===== config.mk =====
export PLATFORM = asap7
export DESIGN_NAME = l2_arbiter
export DESIGN_NICKNAME = d
export VERILOG_FILES = /design/src/rtl/rv32i_types.sv /design/src/rtl/l2_arbiter.sv
export SDC_FILE = /design/constraint.sdc
export NUM_CORES = 1
export LEC_CHECK = 0
export BUFFER_PORTS_ARGS = -buffer_cell BUFx3_ASAP7_75t_R
export CELL_PAD_IN_SITES_DETAIL_PLACEMENT = 0
export CELL_PAD_IN_SITES_GLOBAL_PLACEMENT = 1
export CORE_AREA = 1 1 46.3 46.5
export CORNER = BC
export CTS_BUF_LIST = BUFx4_ASAP7_75t_R
export CTS_CLUSTER_DIAMETER = 40
export DETAILED_ROUTE_END_ITERATION = 16
export DIE_AREA = 0 0 47.3 47.5
export PLACE_DENSITY_LB_ADDON = 0.1
export SLEW_MARGIN = 40
export SYNTH_ARGS = -nofsm -noshare
export SYNTH_HDL_FRONTEND = slang
export SYNTH_SLANG_ARGS = --single-unit
export TNS_END_PERCENT = 100

===== constraint.sdc =====
# times in ps, capacitances in fF
create_clock -name clk -period 240 [get_ports clk]
set_clock_uncertainty 15 [all_clocks]
set_input_delay 12 -clock clk [delete_from_list [all_inputs] [get_ports clk]]
set_output_delay 12 -clock clk [all_outputs]
set_load 3 [all_outputs]

===== src/rtl/rv32i_types.sv =====
// Shared RV32I / memory-hierarchy types.
//   rv32i_word  : 32-bit address/data word
//   LINE_W      : cache line width in bits, shared by the L1s, arbiter and L2
//   OFFSET_W    : byte-offset bits inside a line
//   arb_state_t : L2 arbiter FSM states
//   grant_t     : which L1 currently owns (or last owned) the L2 port
package rv32i_types;

  typedef logic [31:0] rv32i_word;

  localparam int unsigned LINE_W   = 256;
  localparam int unsigned OFFSET_W = 5;

  typedef logic [LINE_W-1:0] line_t;

  typedef enum logic [1:0] {
    IDLE    = 2'd0,
    SERVE_I = 2'd1,
    SERVE_D = 2'd2,
    RELEASE = 2'd3
  } arb_state_t;

  typedef enum logic {
    GRANT_I = 1'b0,
    GRANT_D = 1'b1
  } grant_t;

  // Clear the byte-offset bits so the L2 always sees a line-aligned address.
  function automatic rv32i_word line_align(input rv32i_word addr);
    return {addr[31:OFFSET_W], {OFFSET_W{1'b0}}};
  endfunction

endpackage


===== src/rtl/l2_arbiter.sv =====
// l2_arbiter: arbitrates line-fill / write-back requests from the I-cache
// and D-cache onto a single registered L2 request port, then steers the
// L2 completion pulse back to whichever L1 was granted.
//
// state   | meaning
// --------+--------------------------------------------------------------
// IDLE    | no transaction; arbitrate among pending requests each edge
// SERVE_I | I-cache line fill outstanding at the L2
// SERVE_D | D-cache fill or write-back outstanding at the L2
// RELEASE | one dead cycle so the served L1 can drop its request
//
// Parameters:
//   FAIR        1 = round-robin on ties, 0 = D-cache always wins ties
// Ports:
//   clk, rst    clock, synchronous active-high reset
//   i_*         I-cache request (read only) / fill data / completion
//   d_*         D-cache request (read or write) / fill data / completion
//   mem_*       registered request to L2, L2 read data and completion
module l2_arbiter
  import rv32i_types::*;
#(
  parameter bit FAIR = 1'b1
) (
  input  logic              clk,
  input  logic              rst,
  input  logic              i_read,
  input  rv32i_word         i_address,
  output logic [LINE_W-1:0] i_rdata,
  output logic              i_resp,
  input  logic              d_read,
  input  logic              d_write,
  input  rv32i_word         d_address,
  input  logic [LINE_W-1:0] d_wdata,
  output logic [LINE_W-1:0] d_rdata,
  output logic              d_resp,
  output logic              mem_read,
  output logic              mem_write,
  output rv32i_word         mem_address,
  output logic [LINE_W-1:0] mem_wdata,
  input  logic [LINE_W-1:0] mem_rdata,
  input  logic              mem_resp
);

  arb_state_t state;
  grant_t     last_grant;

  logic   grant_valid;
  grant_t grant_side;

  // Tie-break: with FAIR the side not served last wins; otherwise D wins.
  always_comb begin
    grant_valid = i_read | d_read | d_write;
    grant_side  = GRANT_D;
    if (i_read && (d_read || d_write)) begin
      grant_side = (FAIR && (last_grant == GRANT_D)) ? GRANT_I : GRANT_D;
    end else if (i_read) begin
      grant_side = GRANT_I;
    end
  end

  // mem_read/mem_write/mem_address/mem_wdata are the request register bank:
  // loaded on the grant edge and frozen until the L2 answers.
  always_ff @(posedge clk) begin
    if (rst) begin
      state       <= IDLE;
      last_grant  <= GRANT_D;
      mem_read    <= 1'b0;
      mem_write   <= 1'b0;
      mem_address <= '0;
      mem_wdata   <= '0;
    end else begin
      case (state)
        IDLE: begin
          if (grant_valid) begin
            if (grant_side == GRANT_I) begin
              state       <= SERVE_I;
              mem_read    <= 1'b1;
              mem_write   <= 1'b0;
              mem_address <= line_align(i_address);
            end else begin
              // A simultaneous d_read/d_write is illegal; the write wins.
              state       <= SERVE_D;
              mem_read    <= ~d_write;
              mem_write   <= d_write;
              mem_address <= line_align(d_address);
              mem_wdata   <= d_wdata;
            end
          end
        end
        SERVE_I, SERVE_D: begin
          if (mem_resp) begin
            state      <= RELEASE;
            mem_read   <= 1'b0;
            mem_write  <= 1'b0;
            last_grant <= (state == SERVE_I) ? GRANT_I : GRANT_D;
          end
        end
        RELEASE: begin
          state <= IDLE;
        end
        default: begin
          state <= IDLE;
        end
      endcase
    end
  end

  // Completion is steered combinationally so the L1 sees it with zero added
  // latency. Gated by rst so a response racing a reset is dropped.
  assign i_resp  = ~rst & mem_resp & (state == SERVE_I);
  assign d_resp  = ~rst & mem_resp & (state == SERVE_D);
  assign i_rdata = mem_rdata;
  assign d_rdata = mem_rdata;

  a_d_rw_exclusive : assert property (@(posedge clk) disable iff (rst)
    !(d_read && d_write));

  a_mem_rw_exclusive : assert property (@(posedge clk) disable iff (rst)
    !(mem_read && mem_write));

endmodule


# Word level (Yosys, flattened, before mapping)
# Cells that the tools add are included.
[totals]
ff_bits = 293
output_inout_bits = 804
[classes]
eq_ne = 5
muxes = 16
bitwise_logic = 7
n_reduce_logical = 10
[op_table]
columns = ["cell", "n"]
rows = [
  ["32-bit two-way mux", 1],
  ["1-bit two-way mux", 9],
  ["2-bit two-way mux", 3],
  ["2-bit case mux with 3 select lines", 1],
  ["2-bit AND reduction", 3],
  ["3-bit AND reduction", 2],
  ["2-bit equality test, second input constant", 2],
  ["2-bit inequality test, second input constant", 2],
  ["1-bit case mux with 2 select lines", 2],
  ["1-bit bitwise AND", 3],
  ["2-bit by 1-bit equality test with 1-bit output, second input constant", 1],
  ["2-bit zero test", 1],
  ["1-bit inverter", 2],
  ["1-bit bitwise OR", 2],
  ["2-bit nonzero test", 1],
  ["2-bit OR reduction", 1],
  ["1-bit logical AND", 1],
  ["1-bit logical OR", 1],
]

# Logic depth before layout (Yosys ltp)
# Gate-level depths: netlist (run 1).
[logic_depth]
depth_word = 6
depth_mapped = 7

# Worst setup path after synthesis (run 1)
# OpenSTA, ideal clock, no wires.
[synth_timing]
path_kind = "reg-to-reg"
from = "reg state[0]"
to = "reg mem_wdata[182]"
setup_ps = 15.2
arrival_ps = 167.7
required_time_ps = 209.8
slack_ps = 42.1
stages_incl_launch_ff = 7
synth_period_minus_slack_ps = 197.9
path_cell_list = "DFFHQNx1 -> OA211x2 -> OAI21x1 -> BUFx4f -> BUFx3 -> OR2x2 -> OA211x2"
[synth_via]
elab_chain_cells = 2
[synth_lines]
columns = ["element", "line", "rtl"]
rows = [
  ["from (decl)", "l2_arbiter.sv:44", "arb_state_t state;"],
  ["from (signal assigned)", "l2_arbiter.sv:65", "state <= IDLE;"],
  ["from (signal assigned)", "l2_arbiter.sv:76", "state <= SERVE_I;"],
  ["from (signal assigned)", "l2_arbiter.sv:82", "state <= SERVE_D;"],
  ["2-bit zero test", "l2_arbiter.sv:72", "case (state)"],
  ["3-bit AND reduction (no source line)", "n/a", ""],
  ["to (signal assigned)", "l2_arbiter.sv:86", "mem_wdata <= d_wdata;"],
  ["to (decl)", "l2_arbiter.sv:39", "output logic [LINE_W-1:0] mem_wdata,"],
]
# No other way between the ends.
# A chain may end at the register's enable or synchronous reset.

# Worst setup path after layout (run 1)
[layout_timing]
from = "reg state[1]"
to = "reg mem_wdata[204]"
# Same word-level chain as after synthesis.

==> results.json, run 1 <==
{
  "core_sq_um": 2050,
  "drtAntennaViolNets": 0,
  "violations": "hold timing, setup timing",
  "final_common_cell": "BUFx2",
  "dieArea_sq_um": 2250,
  "grt_first_pass_wirelength_mm": 12.2,
  "fin_tns_setup_ps": -22.9,
  "gp_congestion": 0.537,
  "status": "finished, violations left",
  "crit_path_start": "state[1]$_SDFFE_PP0P_",
  "htreeDepth": 3,
  "grt_pass1_vias": 16758,
  "grt-ovfl-total": 0,
  "grt_max_degree": 49,
  "yosys_warnings": 1,
  "holdWs_ps": -30.9,
  "drv_slew": 0,
  "startpoint_type": "register",
  "finalSetupViolCount": 9,
  "hold_viol_final": 213,
  "start_util_pct": 10.2,
  "cts_tree": "done",
  "rows": 168,
  "portBuffers": 602,
  "fp.dieW_microns": 47.3,
  "syn_area_sq_um": 209,
  "period_needed_ps": 244,
  "cp.arrival_ps": 306,
  "worst-path-buf-inv": 3,
  "cts_root_buffer": "BUFx4",
  "hold_class": "in -> reg",
  "reg2reg_from": "state[1]$_SDFFE_PP0P_",
  "place_ws_ps": 19.9,
  "drt-pass1-iter-count": 4,
  "diodes": 0,
  "power.leakage_nw": 214,
  "slew_headroom_pct": 67.3,
  "synth_xor_area_share_pct": 0.0769,
  "syn-instance-count": 1839,
  "grtUsageTotal_pct": 4.76,
  "ys_seq_area_share_pct": 40.3,
  "clock-sinks": 288,
  "final_util_pct": 15.7,
  "synth_adder_area_share_pct": 0,
  "setup_slack_ps": -3.79,
  "clock_path_buffers": 3,
  "rsz0062_at_grt": "true",
  "synth_comb_area_leader": "buffers and inverters",
  "cp-end-kind": "register",
  "wirelength_mm": 9.39,
  "worstHoldStart": "i_address[27]",
  "required_ps": 302,
  "critPathTopFamily": "compound AO/OA/AOI/OAI gates",
  "vias": 19642,
  "final_cell_mix": "1069 x BUFx2, 630 x BUFx3, 288 x DFFHQNx1",
  "critical_path_class": "reg -> reg",
  "max_freq_ghz": 4.10,
  "cts_buffers": 68,
  "pin_count": 1386,
  "tightest_slew_ps": 105,
  "path_clk_slew_ps": 13,
  "drive_above_1_share_pct": 78.8,
  "wire_per_inst_microns": 2.69,
  "clock_latency_ps": 81,
  "worstPathCellList": "OA211x2, OAI21x1, BUFx8, OR2x2, BUFx2, OA211x2, BUFx2",
  "drc": 0,
  "avgSynthCellArea_sq_um": 0.113,
  "cpMaxStageDelayCell": "DFFHQNx1",
  "final_nets": 3599,
  "fillCellCount": 8756,
  "period_share_pct": 102,
  "dr.first_iter.drc_count": 191,
  "power_density_nw_per_um2": 21800,
  "maxCapViolCount": 0,
  "fin_total_pwr_w": 0.00701,
  "vias_per_cell": 5.63,
  "fp.dieH_microns": 47.5,
  "vdd_ir_drop_max_uv": 4060,
  "synth_cell_type_count": 22,
  "place_hpwl_mm": 6.99,
  "synth_compound_area_share_pct": 17.7,
  "area_delta_synth_final_pct": 54.4,
  "max_stage_delay_ps": 41,
  "ys_seq_elements": 288,
  "yosys.area_share.simple_pct": 13.5,
  "path_max_fanout": 48
}
-- path summary, 6_finish.rpt --
| path | to | slack (ps) | cells after the start |
|---|---|---|---|
| hold / removal | mem_address[27]$_SDFFE_PP0P_ | -31 | 5 |
| setup reg to reg | mem_wdata[204]$_SDFFE_PP0P_ | -4 | 7 |
| setup / recovery | mem_wdata[204]$_SDFFE_PP0P_ | -4 | 7 |
| hold reg to reg | mem_wdata[111]$_SDFFE_PP0P_ | 37 | 2 |
-- cells in the mapped netlist --
master | n | area share [%]
NOR2x1 | 1 | 0.042
BUFx3 | 3 | 0.13
DFFHQNx1 | 288 | 40
OA211x2 | 284 | 16
OAI21x1 | 3 | 0.17
OA21x2 | 3 | 0.15
AND2x2 | 32 | 1.3
NAND2x1 | 30 | 1.3
XOR2x2 | 1 | 0.077
BUFx4f | 1 | 0.056
AO221x1 | 1 | 0.070
AO21x1 | 30 | 1.3
NAND3x1 | 1 | 0.077
BUFx6f | 23 | 1.6
OR3x1 | 1 | 0.042
BUFx2 | 588 | 21
TIELOx1 | 1 | 0.021
AO32x1 | 1 | 0.056
AND3x1 | 2 | 0.084
AOI221x1 | 1 | 0.098
OR2x2 | 255 | 11
INVx1 | 289 | 6.1
-- state kept, by name, summed over array words and instances, names as in the netlist --
signal and count:
mem_write 1, state 2, mem_wdata 256, last_grant 1
mem_address 27, mem_read 1
-- power breakdown --
group	leakage, nW	switching [W]	internal, W
Clock	8.27	0.000827	0.00101
Combinational	160	0.00123	0.00150
Sequential	46.5	0.000102	0.00233
Total	214	0.00216	0.00485
-- kinds of logic after synthesis --
group | after synthesis
flip-flops | 288
other | 1
AO/OA/AOI/OAI | 323
buffers and inverters | 904
XOR/XNOR | 1
AND/OR/NAND/NOR | 322
-- metrics by stage --
| step | instances | area (sq um) |
|---|---|---|
| 3_5_place_dp | 2298 | 232 |
| 5_1_grt | 3486 | 322 |
| 6_report | 3486 | 322 |
| 3_3_place_gp | 2298 | 232 |
| 2_1_floorplan | 1843 | 209 |
| 4_1_cts | 2902 | 279 |
-- worst min-delay path, cell delays in order --
cell and delay [ps]:
BUFx2 10, BUFx3 11, BUFx2 12, AO21x1 13, OA211x2 21
-- metal layers --
layer	up-vias	wire (microns)	track usage, %
M1	7625	-	-
M2	9707	3760	10.1
M3	1069	3250	6.67
M4	829	1460	4.10
M5	396	693	2.48
M6	16	225	1.20
M7	-	1	0
-- cell type report --
type / count / area (sq um) / share of cell area, %
Clock buffer: 101 / 10.3 / 3.20
Clock inverter: 17 / 1.02 / 0.317
Inverter: 289 / 12.7 / 3.94
Multi-Input combinational cell: 646 / 65.5 / 20.3
Sequential cell: 288 / 84.0 / 26.1
Tap cell: 421 / 12.3 / 3.81
Tie cell: 5 / 0.219 / 0.0679
Timing Repair Buffer: 1719 / 136 / 42.2
-- repair_timing --
| item | 4_1_cts | 5_1_grt |
|---|---|---|
| hold buffers | 485 | 584 |
| gates resized for setup | 4 | 1 |
| setup buffers | 1 | 0 |
| setup endpoints to repair | 2 | 30 |
| hold endpoints to repair | 288 | 288 |
| pin swaps | 0 | 2 |
| gates cloned | 0 | 0 |
(Power assumes the default switching activity.)
==> inputs of run 2 (changes only) <==
--- a/config.mk
+++ b/config.mk
@@ -8,12 +8,12 @@
 export BUFFER_PORTS_ARGS = -buffer_cell BUFx3_ASAP7_75t_R
 export CELL_PAD_IN_SITES_DETAIL_PLACEMENT = 0
 export CELL_PAD_IN_SITES_GLOBAL_PLACEMENT = 1
-export CORE_AREA = 1 1 46.3 46.5
+export CORE_AREA = 1 1 46.6 46.8
 export CORNER = BC
 export CTS_BUF_LIST = BUFx4_ASAP7_75t_R
 export CTS_CLUSTER_DIAMETER = 40
 export DETAILED_ROUTE_END_ITERATION = 16
-export DIE_AREA = 0 0 47.3 47.5
+export DIE_AREA = 0 0 47.6 47.8
 export PLACE_DENSITY_LB_ADDON = 0.1
 export SLEW_MARGIN = 40
 export SYNTH_ARGS = -nofsm -noshare
==> constraint.sdc (replaced) <==
# times in ps, capacitances in fF
create_clock -name clk -period 200 [get_ports clk]
set_clock_uncertainty 15 [all_clocks]
set_input_delay 10 -clock clk [delete_from_list [all_inputs] [get_ports clk]]
set_output_delay 10 -clock clk [all_outputs]
set_load 10 [all_outputs]
==> run 2 against run 1 <==
  * The flow still finishes with violations (hold timing, setup timing)
  * Clock power rose by 11%
  * Utilization grew 0.69 points
  * Global-route usage about the same
==> results.json, run 2 (synthesized netlist as in run 1, its figures left out) <==
{
  "status": "finished, violations left",
  "violations": "hold timing, setup timing",
  "seq_area_sq_um": 84.0,
  "fillCellCount": 8873,
  "vias_per_cell": 5.64,
  "r2r_slack_ps": -20,
  "cpMaxStageDelayCell": "DFFHQNx1",
  "worstPathCellList": "BUFx3, INVx3, AND2x4, AND3x1, BUFx6f",
  "vias": 20145,
  "top_regs": "mem_wdata: 256 flops, mem_address: 27 flops, state: 2 flops",
  "hold_path_depth": 5,
  "hold_class": "in -> reg",
  "gp_congestion": 0.536,
  "clock-sinks": 288,
  "start_util_pct": 10.0,
  "routed-wl-m3_mm": 3.41,
  "cp-end-kind": "output port",
  "place_ws_ps": -11.6,
  "vdd_ir_drop_max_uv": 4380,
  "hold_viol_final": 174,
  "wirelength_mm": 9.76,
  "grt_pass1_vias": 17051,
  "pin_count": 1386,
  "reg2reg_from": "state[1]$_SDFFE_PP0P_",
  "place_hpwl_mm": 7.16,
  "area_delta_synth_final_pct": 63.1,
  "multi_input_area_sq_um": 65.5,
  "max_stage_delay_ps": 38,
  "route.layer.m2.wl_mm": 4.05,
  "startpoint_type": "register",
  "drv_slew": 0,
  "power.leakage_nw": 236,
  "critical_path_class": "reg -> out",
  "slew_headroom_pct": 79.4,
  "core_sq_um": 2080,
  "critPathTopFamily": "buffers and inverters",
  "tightest_slew_ps": 65.8,
  "clock_path_buffers": 3,
  "top_layer": "M7",
  "regMostFlops": "mem_wdata",
  "dr.first_iter.drc_count": 173,
  "dr_wl_m4_mm": 1.32,
  "cts_buffers": 66,
  "clock_latency_ps": 82,
  "required_ps": 175,
  "grt_first_pass_wirelength_mm": 12.5,
  "final_common_cell": "BUFx2",
  "r2r_cells": 8,
  "stdcell_area_sq_um": 340,
  "largest_reg_flops": 256,
  "path_max_fanout": 3,
  "drt-pass1-iter-count": 4,
  "setup_slack_ps": -24.6,
  "worstHoldStart": "rst",
  "grt-ovfl-total": 0,
  "final_cell_mix": "1085 x BUFx2, 608 x BUFx3, 288 x DFFHQNx1",
  "final_nets": 3697,
  "path_clk_slew_ps": 12,
  "finalSetupViolCount": 247,
  "max_freq_ghz": 4.45,
  "drive_above_1_share_pct": 79.6,
  "dieArea_sq_um": 2280,
  "period_needed_ps": 225,
  "place_inst": 2318,
  "grt_max_degree": 44,
  "worst-path-buf-inv": 3,
  "maxCapViolCount": 0,
  "cp.arrival_ps": 200,
  "fp.dieH_microns": 47.8,
  "diodes": 0,
  "drtAntennaViolNets": 0,
  "portBuffers": 602,
  "cts_tree": "done",
  "hold_path_end": "mem_read$_SDFFE_PP0P_",
  "period_share_pct": 112,
  "placed_area_sq_um": 235,
  "drc": 0,
  "fin_total_pwr_w": 0.00962,
  "rows": 169,
  "rsz0062_at_grt": "true",
  "final_util_pct": 16.4,
  "holdWs_ps": -38.4,
  "fp.dieW_microns": 47.6,
  "grtUsageTotal_pct": 4.76,
  "cts_root_buffer": "BUFx4",
  "htreeDepth": 3,
  "power_density_nw_per_um2": 28300,
  "regToRegEndpoint": "mem_wdata[204]$_SDFFE_PP0P_",
  "stdcell_count": 3571,
  "wire_per_inst_microns": 2.73
}
==> run 2: tightest hold or removal path: cells and delay by family <==
family	cells	cell delay [ps]
buf+inv	4	49
compound gates	1	10
==> run 2: how the worst max path moves through the flow <==
| stage | startpoint | endpoint | slack (ps) | cells past startpoint |
|---|---|---|---|---|
| final | state[0]$_SDFFE_PP0P_ | i_resp | -25 | 5 |
| after global routing | state[0]$_SDFFE_PP0P_ | i_resp | -47 | 5 |
| after CTS | state[0]$_SDFFE_PP0P_ | i_resp | -44 | 5 |
| after detailed placement | state[0]$_SDFFE_PP0P_ | mem_wdata[90]$_SDFFE_PP0P_ | -12 | 6 |
| after global placement | state[0]$_SDFFE_PP0P_ | mem_wdata[160]$_SDFFE_PP0P_ | -11 | 6 |
| after floorplan | state[0]$_SDFFE_PP0P_ | mem_wdata[182]$_SDFFE_PP0P_ | 2 | 6 |
==> run 2: area by class of cell <==
cell class,instances,share of cell area (%)
multi-input cells,646,19.2
inverters,289,3.77
well taps,423,3.63
flip-flops and latches,288,24.7
repair buffers,1819,45.7
clock inverters,8,0.141
tie cells,5,0.0643
clock buffers,93,2.79
==> run 2: where the power goes <==
group          total [W]  switching [W]  internal [W]
logic            0.00466        0.00251       0.00215
clock network    0.00204       0.000936       0.00111
registers        0.00292       0.000120       0.00280
total            0.00962        0.00356       0.00606
==> run 2: layer usage <==
metal  up-vias  global-route usage [%]
M2        9959                    10.4
M4         809                    3.68
M3        1116                    6.93
M1        7807                       -
M5         442                    2.03
M7           -                       0
M6          12                    1.52
==> run 2: what timing repair did <==
action                                  in CTS  in global routing
hold endpoints to repair                   288                288
resized for setup                           99                126
hold buffers                               489                596
pin swaps                                    0                 24
endpoints found under the setup margin     144                284
cloned                                       7                 21
setup buffers                               17                 27
==> run 2: metrics by stage <==
| stage | hold WS [ps] | setup TNS [ps] |
|---|---|---|
| finish | -38.4 | -2276 |
| global route | -53.6 | -4440 |
| CTS | -79.3 | -877 |
| detailed placement | 5.30 | -987 |
| global placement | 5.30 | -913 |
| floorplan | -8.32 | 0 |
==> inputs of run 3 (changes only) <==
==> constraint.sdc (replaced) <==
# times in ps, capacitances in fF
create_clock -name clk -period 200 [get_ports clk]
set_clock_uncertainty 15 [all_clocks]
set_input_delay 20 -clock clk [delete_from_list [all_inputs] [get_ports clk]]
set_output_delay 20 -clock clk [all_outputs]
set_load 10 [all_outputs]
==> run 3 against run 2 <==
  * The flow still finishes with violations (hold timing, setup timing)
  * Critical path depth stayed put
  * Die area stayed put
  * Final cell count is 3.9% higher
  * Clock power is 4% higher
  * Setup slack worse by 10 ps
  * Critical path type unchanged
==> results.json, run 3 (synthesized netlist as in run 1, its figures left out) <==
{
  "status": "finished, violations left",
  "violations": "hold timing, setup timing",
  "hold_viol_final": 150,
  "grt_first_pass_wirelength_mm": 12.5,
  "grt_pass1_vias": 17018,
  "wire_per_inst_microns": 2.72,
  "worst-path-buf-inv": 3,
  "period_share_pct": 117,
  "gp_congestion": 0.538,
  "fp.dieW_microns": 47.6,
  "finalSetupViolCount": 241,
  "cts_buffers": 66,
  "hold_path_end": "mem_read$_SDFFE_PP0P_",
  "r2r_slack_ps": -25,
  "hold_class": "in -> reg",
  "fillCellCount": 8983,
  "path_max_fanout": 3,
  "cts_tree": "done",
  "largest_reg_flops": 256,
  "cts_root_buffer": "BUFx4",
  "holdWs_ps": -31.4,
  "cpMaxStageDelayCell": "DFFHQNx1",
  "wirelength_mm": 10.1,
  "power_density_nw_per_um2": 28200,
  "setup_slack_ps": -34.7,
  "power.leakage_nw": 269,
  "critical_path_class": "reg -> out",
  "path_clk_slew_ps": 13,
  "max_freq_ghz": 4.26,
  "vias_per_cell": 5.62,
  "clock_path_buffers": 3,
  "worstHoldStart": "rst",
  "drc": 0,
  "pin_count": 1386,
  "start_util_pct": 10.0,
  "slew_headroom_pct": 52.8,
  "routed-wl-m3_mm": 3.56,
  "dr_wl_m4_mm": 1.38,
  "place_ws_ps": -11.1,
  "final_util_pct": 17.8,
  "final_common_cell": "BUFx2",
  "area_delta_synth_final_pct": 77.2,
  "portBuffers": 602,
  "cp-end-kind": "output port",
  "rows": 169,
  "startpoint_type": "register",
  "route.layer.m2.wl_mm": 4.15,
  "final_nets": 3824,
  "clock-sinks": 288,
  "multi_input_area_sq_um": 65.5,
  "reg2reg_from": "state[1]$_SDFFE_PP0P_",
  "drv_slew": 0,
  "dieArea_sq_um": 2280,
  "r2r_cells": 9,
  "fp.dieH_microns": 47.8,
  "clock_latency_ps": 83,
  "drive_above_1_share_pct": 84.7,
  "critPathTopFamily": "buffers and inverters",
  "regToRegEndpoint": "mem_wdata[183]$_SDFFE_PP0P_",
  "core_sq_um": 2080,
  "cp.arrival_ps": 200,
  "fin_tns_setup_ps": -3396,
  "required_ps": 165,
  "place_hpwl_mm": 7.26,
  "regMostFlops": "mem_wdata",
  "grt-ovfl-total": 0,
  "htreeDepth": 3,
  "grtUsageTotal_pct": 4.79,
  "period_needed_ps": 235,
  "hold_path_depth": 5,
  "diodes": 0,
  "top_regs": "mem_wdata: 256 flops, mem_address: 27 flops, state: 2 flops",
  "max_stage_delay_ps": 37,
  "maxCapViolCount": 0,
  "seq_area_sq_um": 84.0,
  "grt_max_degree": 55,
  "drt-pass1-iter-count": 4,
  "vias": 20827,
  "dr.first_iter.drc_count": 191,
  "drtAntennaViolNets": 0,
  "worstPathCellList": "BUFx3, INVx3, AND2x4, AND3x1, BUFx6f",
  "rsz0062_at_grt": "true",
  "tightest_slew_ps": 151,
  "vdd_ir_drop_max_uv": 4000,
  "final_cell_mix": "1116 x BUFx2, 437 x BUFx3, 346 x BUFx6f"
}
==> run 3: cell count changes in the layout (fill, tap and decap cells not counted) <==
cell	change
BUFx3	-171
BUFx4f	-16
BUFx4	+2
INVx1	-138
INVx2	+147
INVx3	+1
BUFx2	+31
BUFx6f	+282
==> run 3: routing by layer <==
metal  track usage (%)  part of all wire, %  vias to the layer above
M7                   0               0.0099                        -
M2                10.5                   41                    10337
M6                1.50                  2.8                        8
M1                   -                    -                     8071
M3                6.76                   35                     1186
M5                2.25                  7.1                      428
M4                3.78                   14                      797
==> run 3: how the worst max path moves through the flow <==
stage,start,to,cells after the start
after detailed placement,state[1]$_SDFFE_PP0P_,mem_wdata[201]$_SDFFE_PP0P_,7
after global placement,state[0]$_SDFFE_PP0P_,mem_wdata[201]$_SDFFE_PP0P_,7
after global routing,state[0]$_SDFFE_PP0P_,i_resp,5
after CTS,state[0]$_SDFFE_PP0P_,i_resp,5
after floorplan,state[0]$_SDFFE_PP0P_,mem_wdata[182]$_SDFFE_PP0P_,6
final,state[0]$_SDFFE_PP0P_,i_resp,5
==> run 3: final cells by class <==
| class | instances | share of cell area, % |
|---|---|---|
| repair buffers | 1946 | 49.3 |
| tie cells | 5 | 0.0592 |
| multi-input cells | 646 | 17.7 |
| flip-flops and latches | 288 | 22.7 |
| clock inverters | 18 | 0.292 |
| inverters | 289 | 4.01 |
| well taps | 423 | 3.34 |
| clock buffers | 94 | 2.60 |
==> run 3: power by group <==
group	total [W]	internal, W	switching [W]
Combinational	0.00533	0.00269	0.00264
Clock	0.00212	0.00113	0.000986
Sequential	0.00296	0.00280	0.000160
==> run 3: worst reg2reg max path, stage delays in order (launching register included) <==
cell and delay [ps]:
DFFHQNx1 41, OA211x2 25, OAI21x1 15, BUFx6f 18, BUFx12f 14, BUFx12f 17
BUFx12f 20, BUFx12f 14, OR2x2 17, OA211x2 25
==> run 3: per-stage QoR <==
stage	hold slack, ps	std cells	power [W]	area (sq um)
finish	-31.4	3709	0.0104	370
global route	-46.9	3709	0.0108	370
CTS	-70.9	2977	0.00972	305
detailed placement	19.0	2320	0.00674	235
global placement	19.1	2320	0.00675	235
floorplan	1.68	1843	0.00657	209
==> run 3: what timing repair did <==
action,CTS,global route
pin swaps,1,16
resized for setup,655,254
endpoints found under the hold margin,288,288
setup buffers,48,83
setup endpoints to repair,378,519
hold buffers,497,619
cloned,0,35
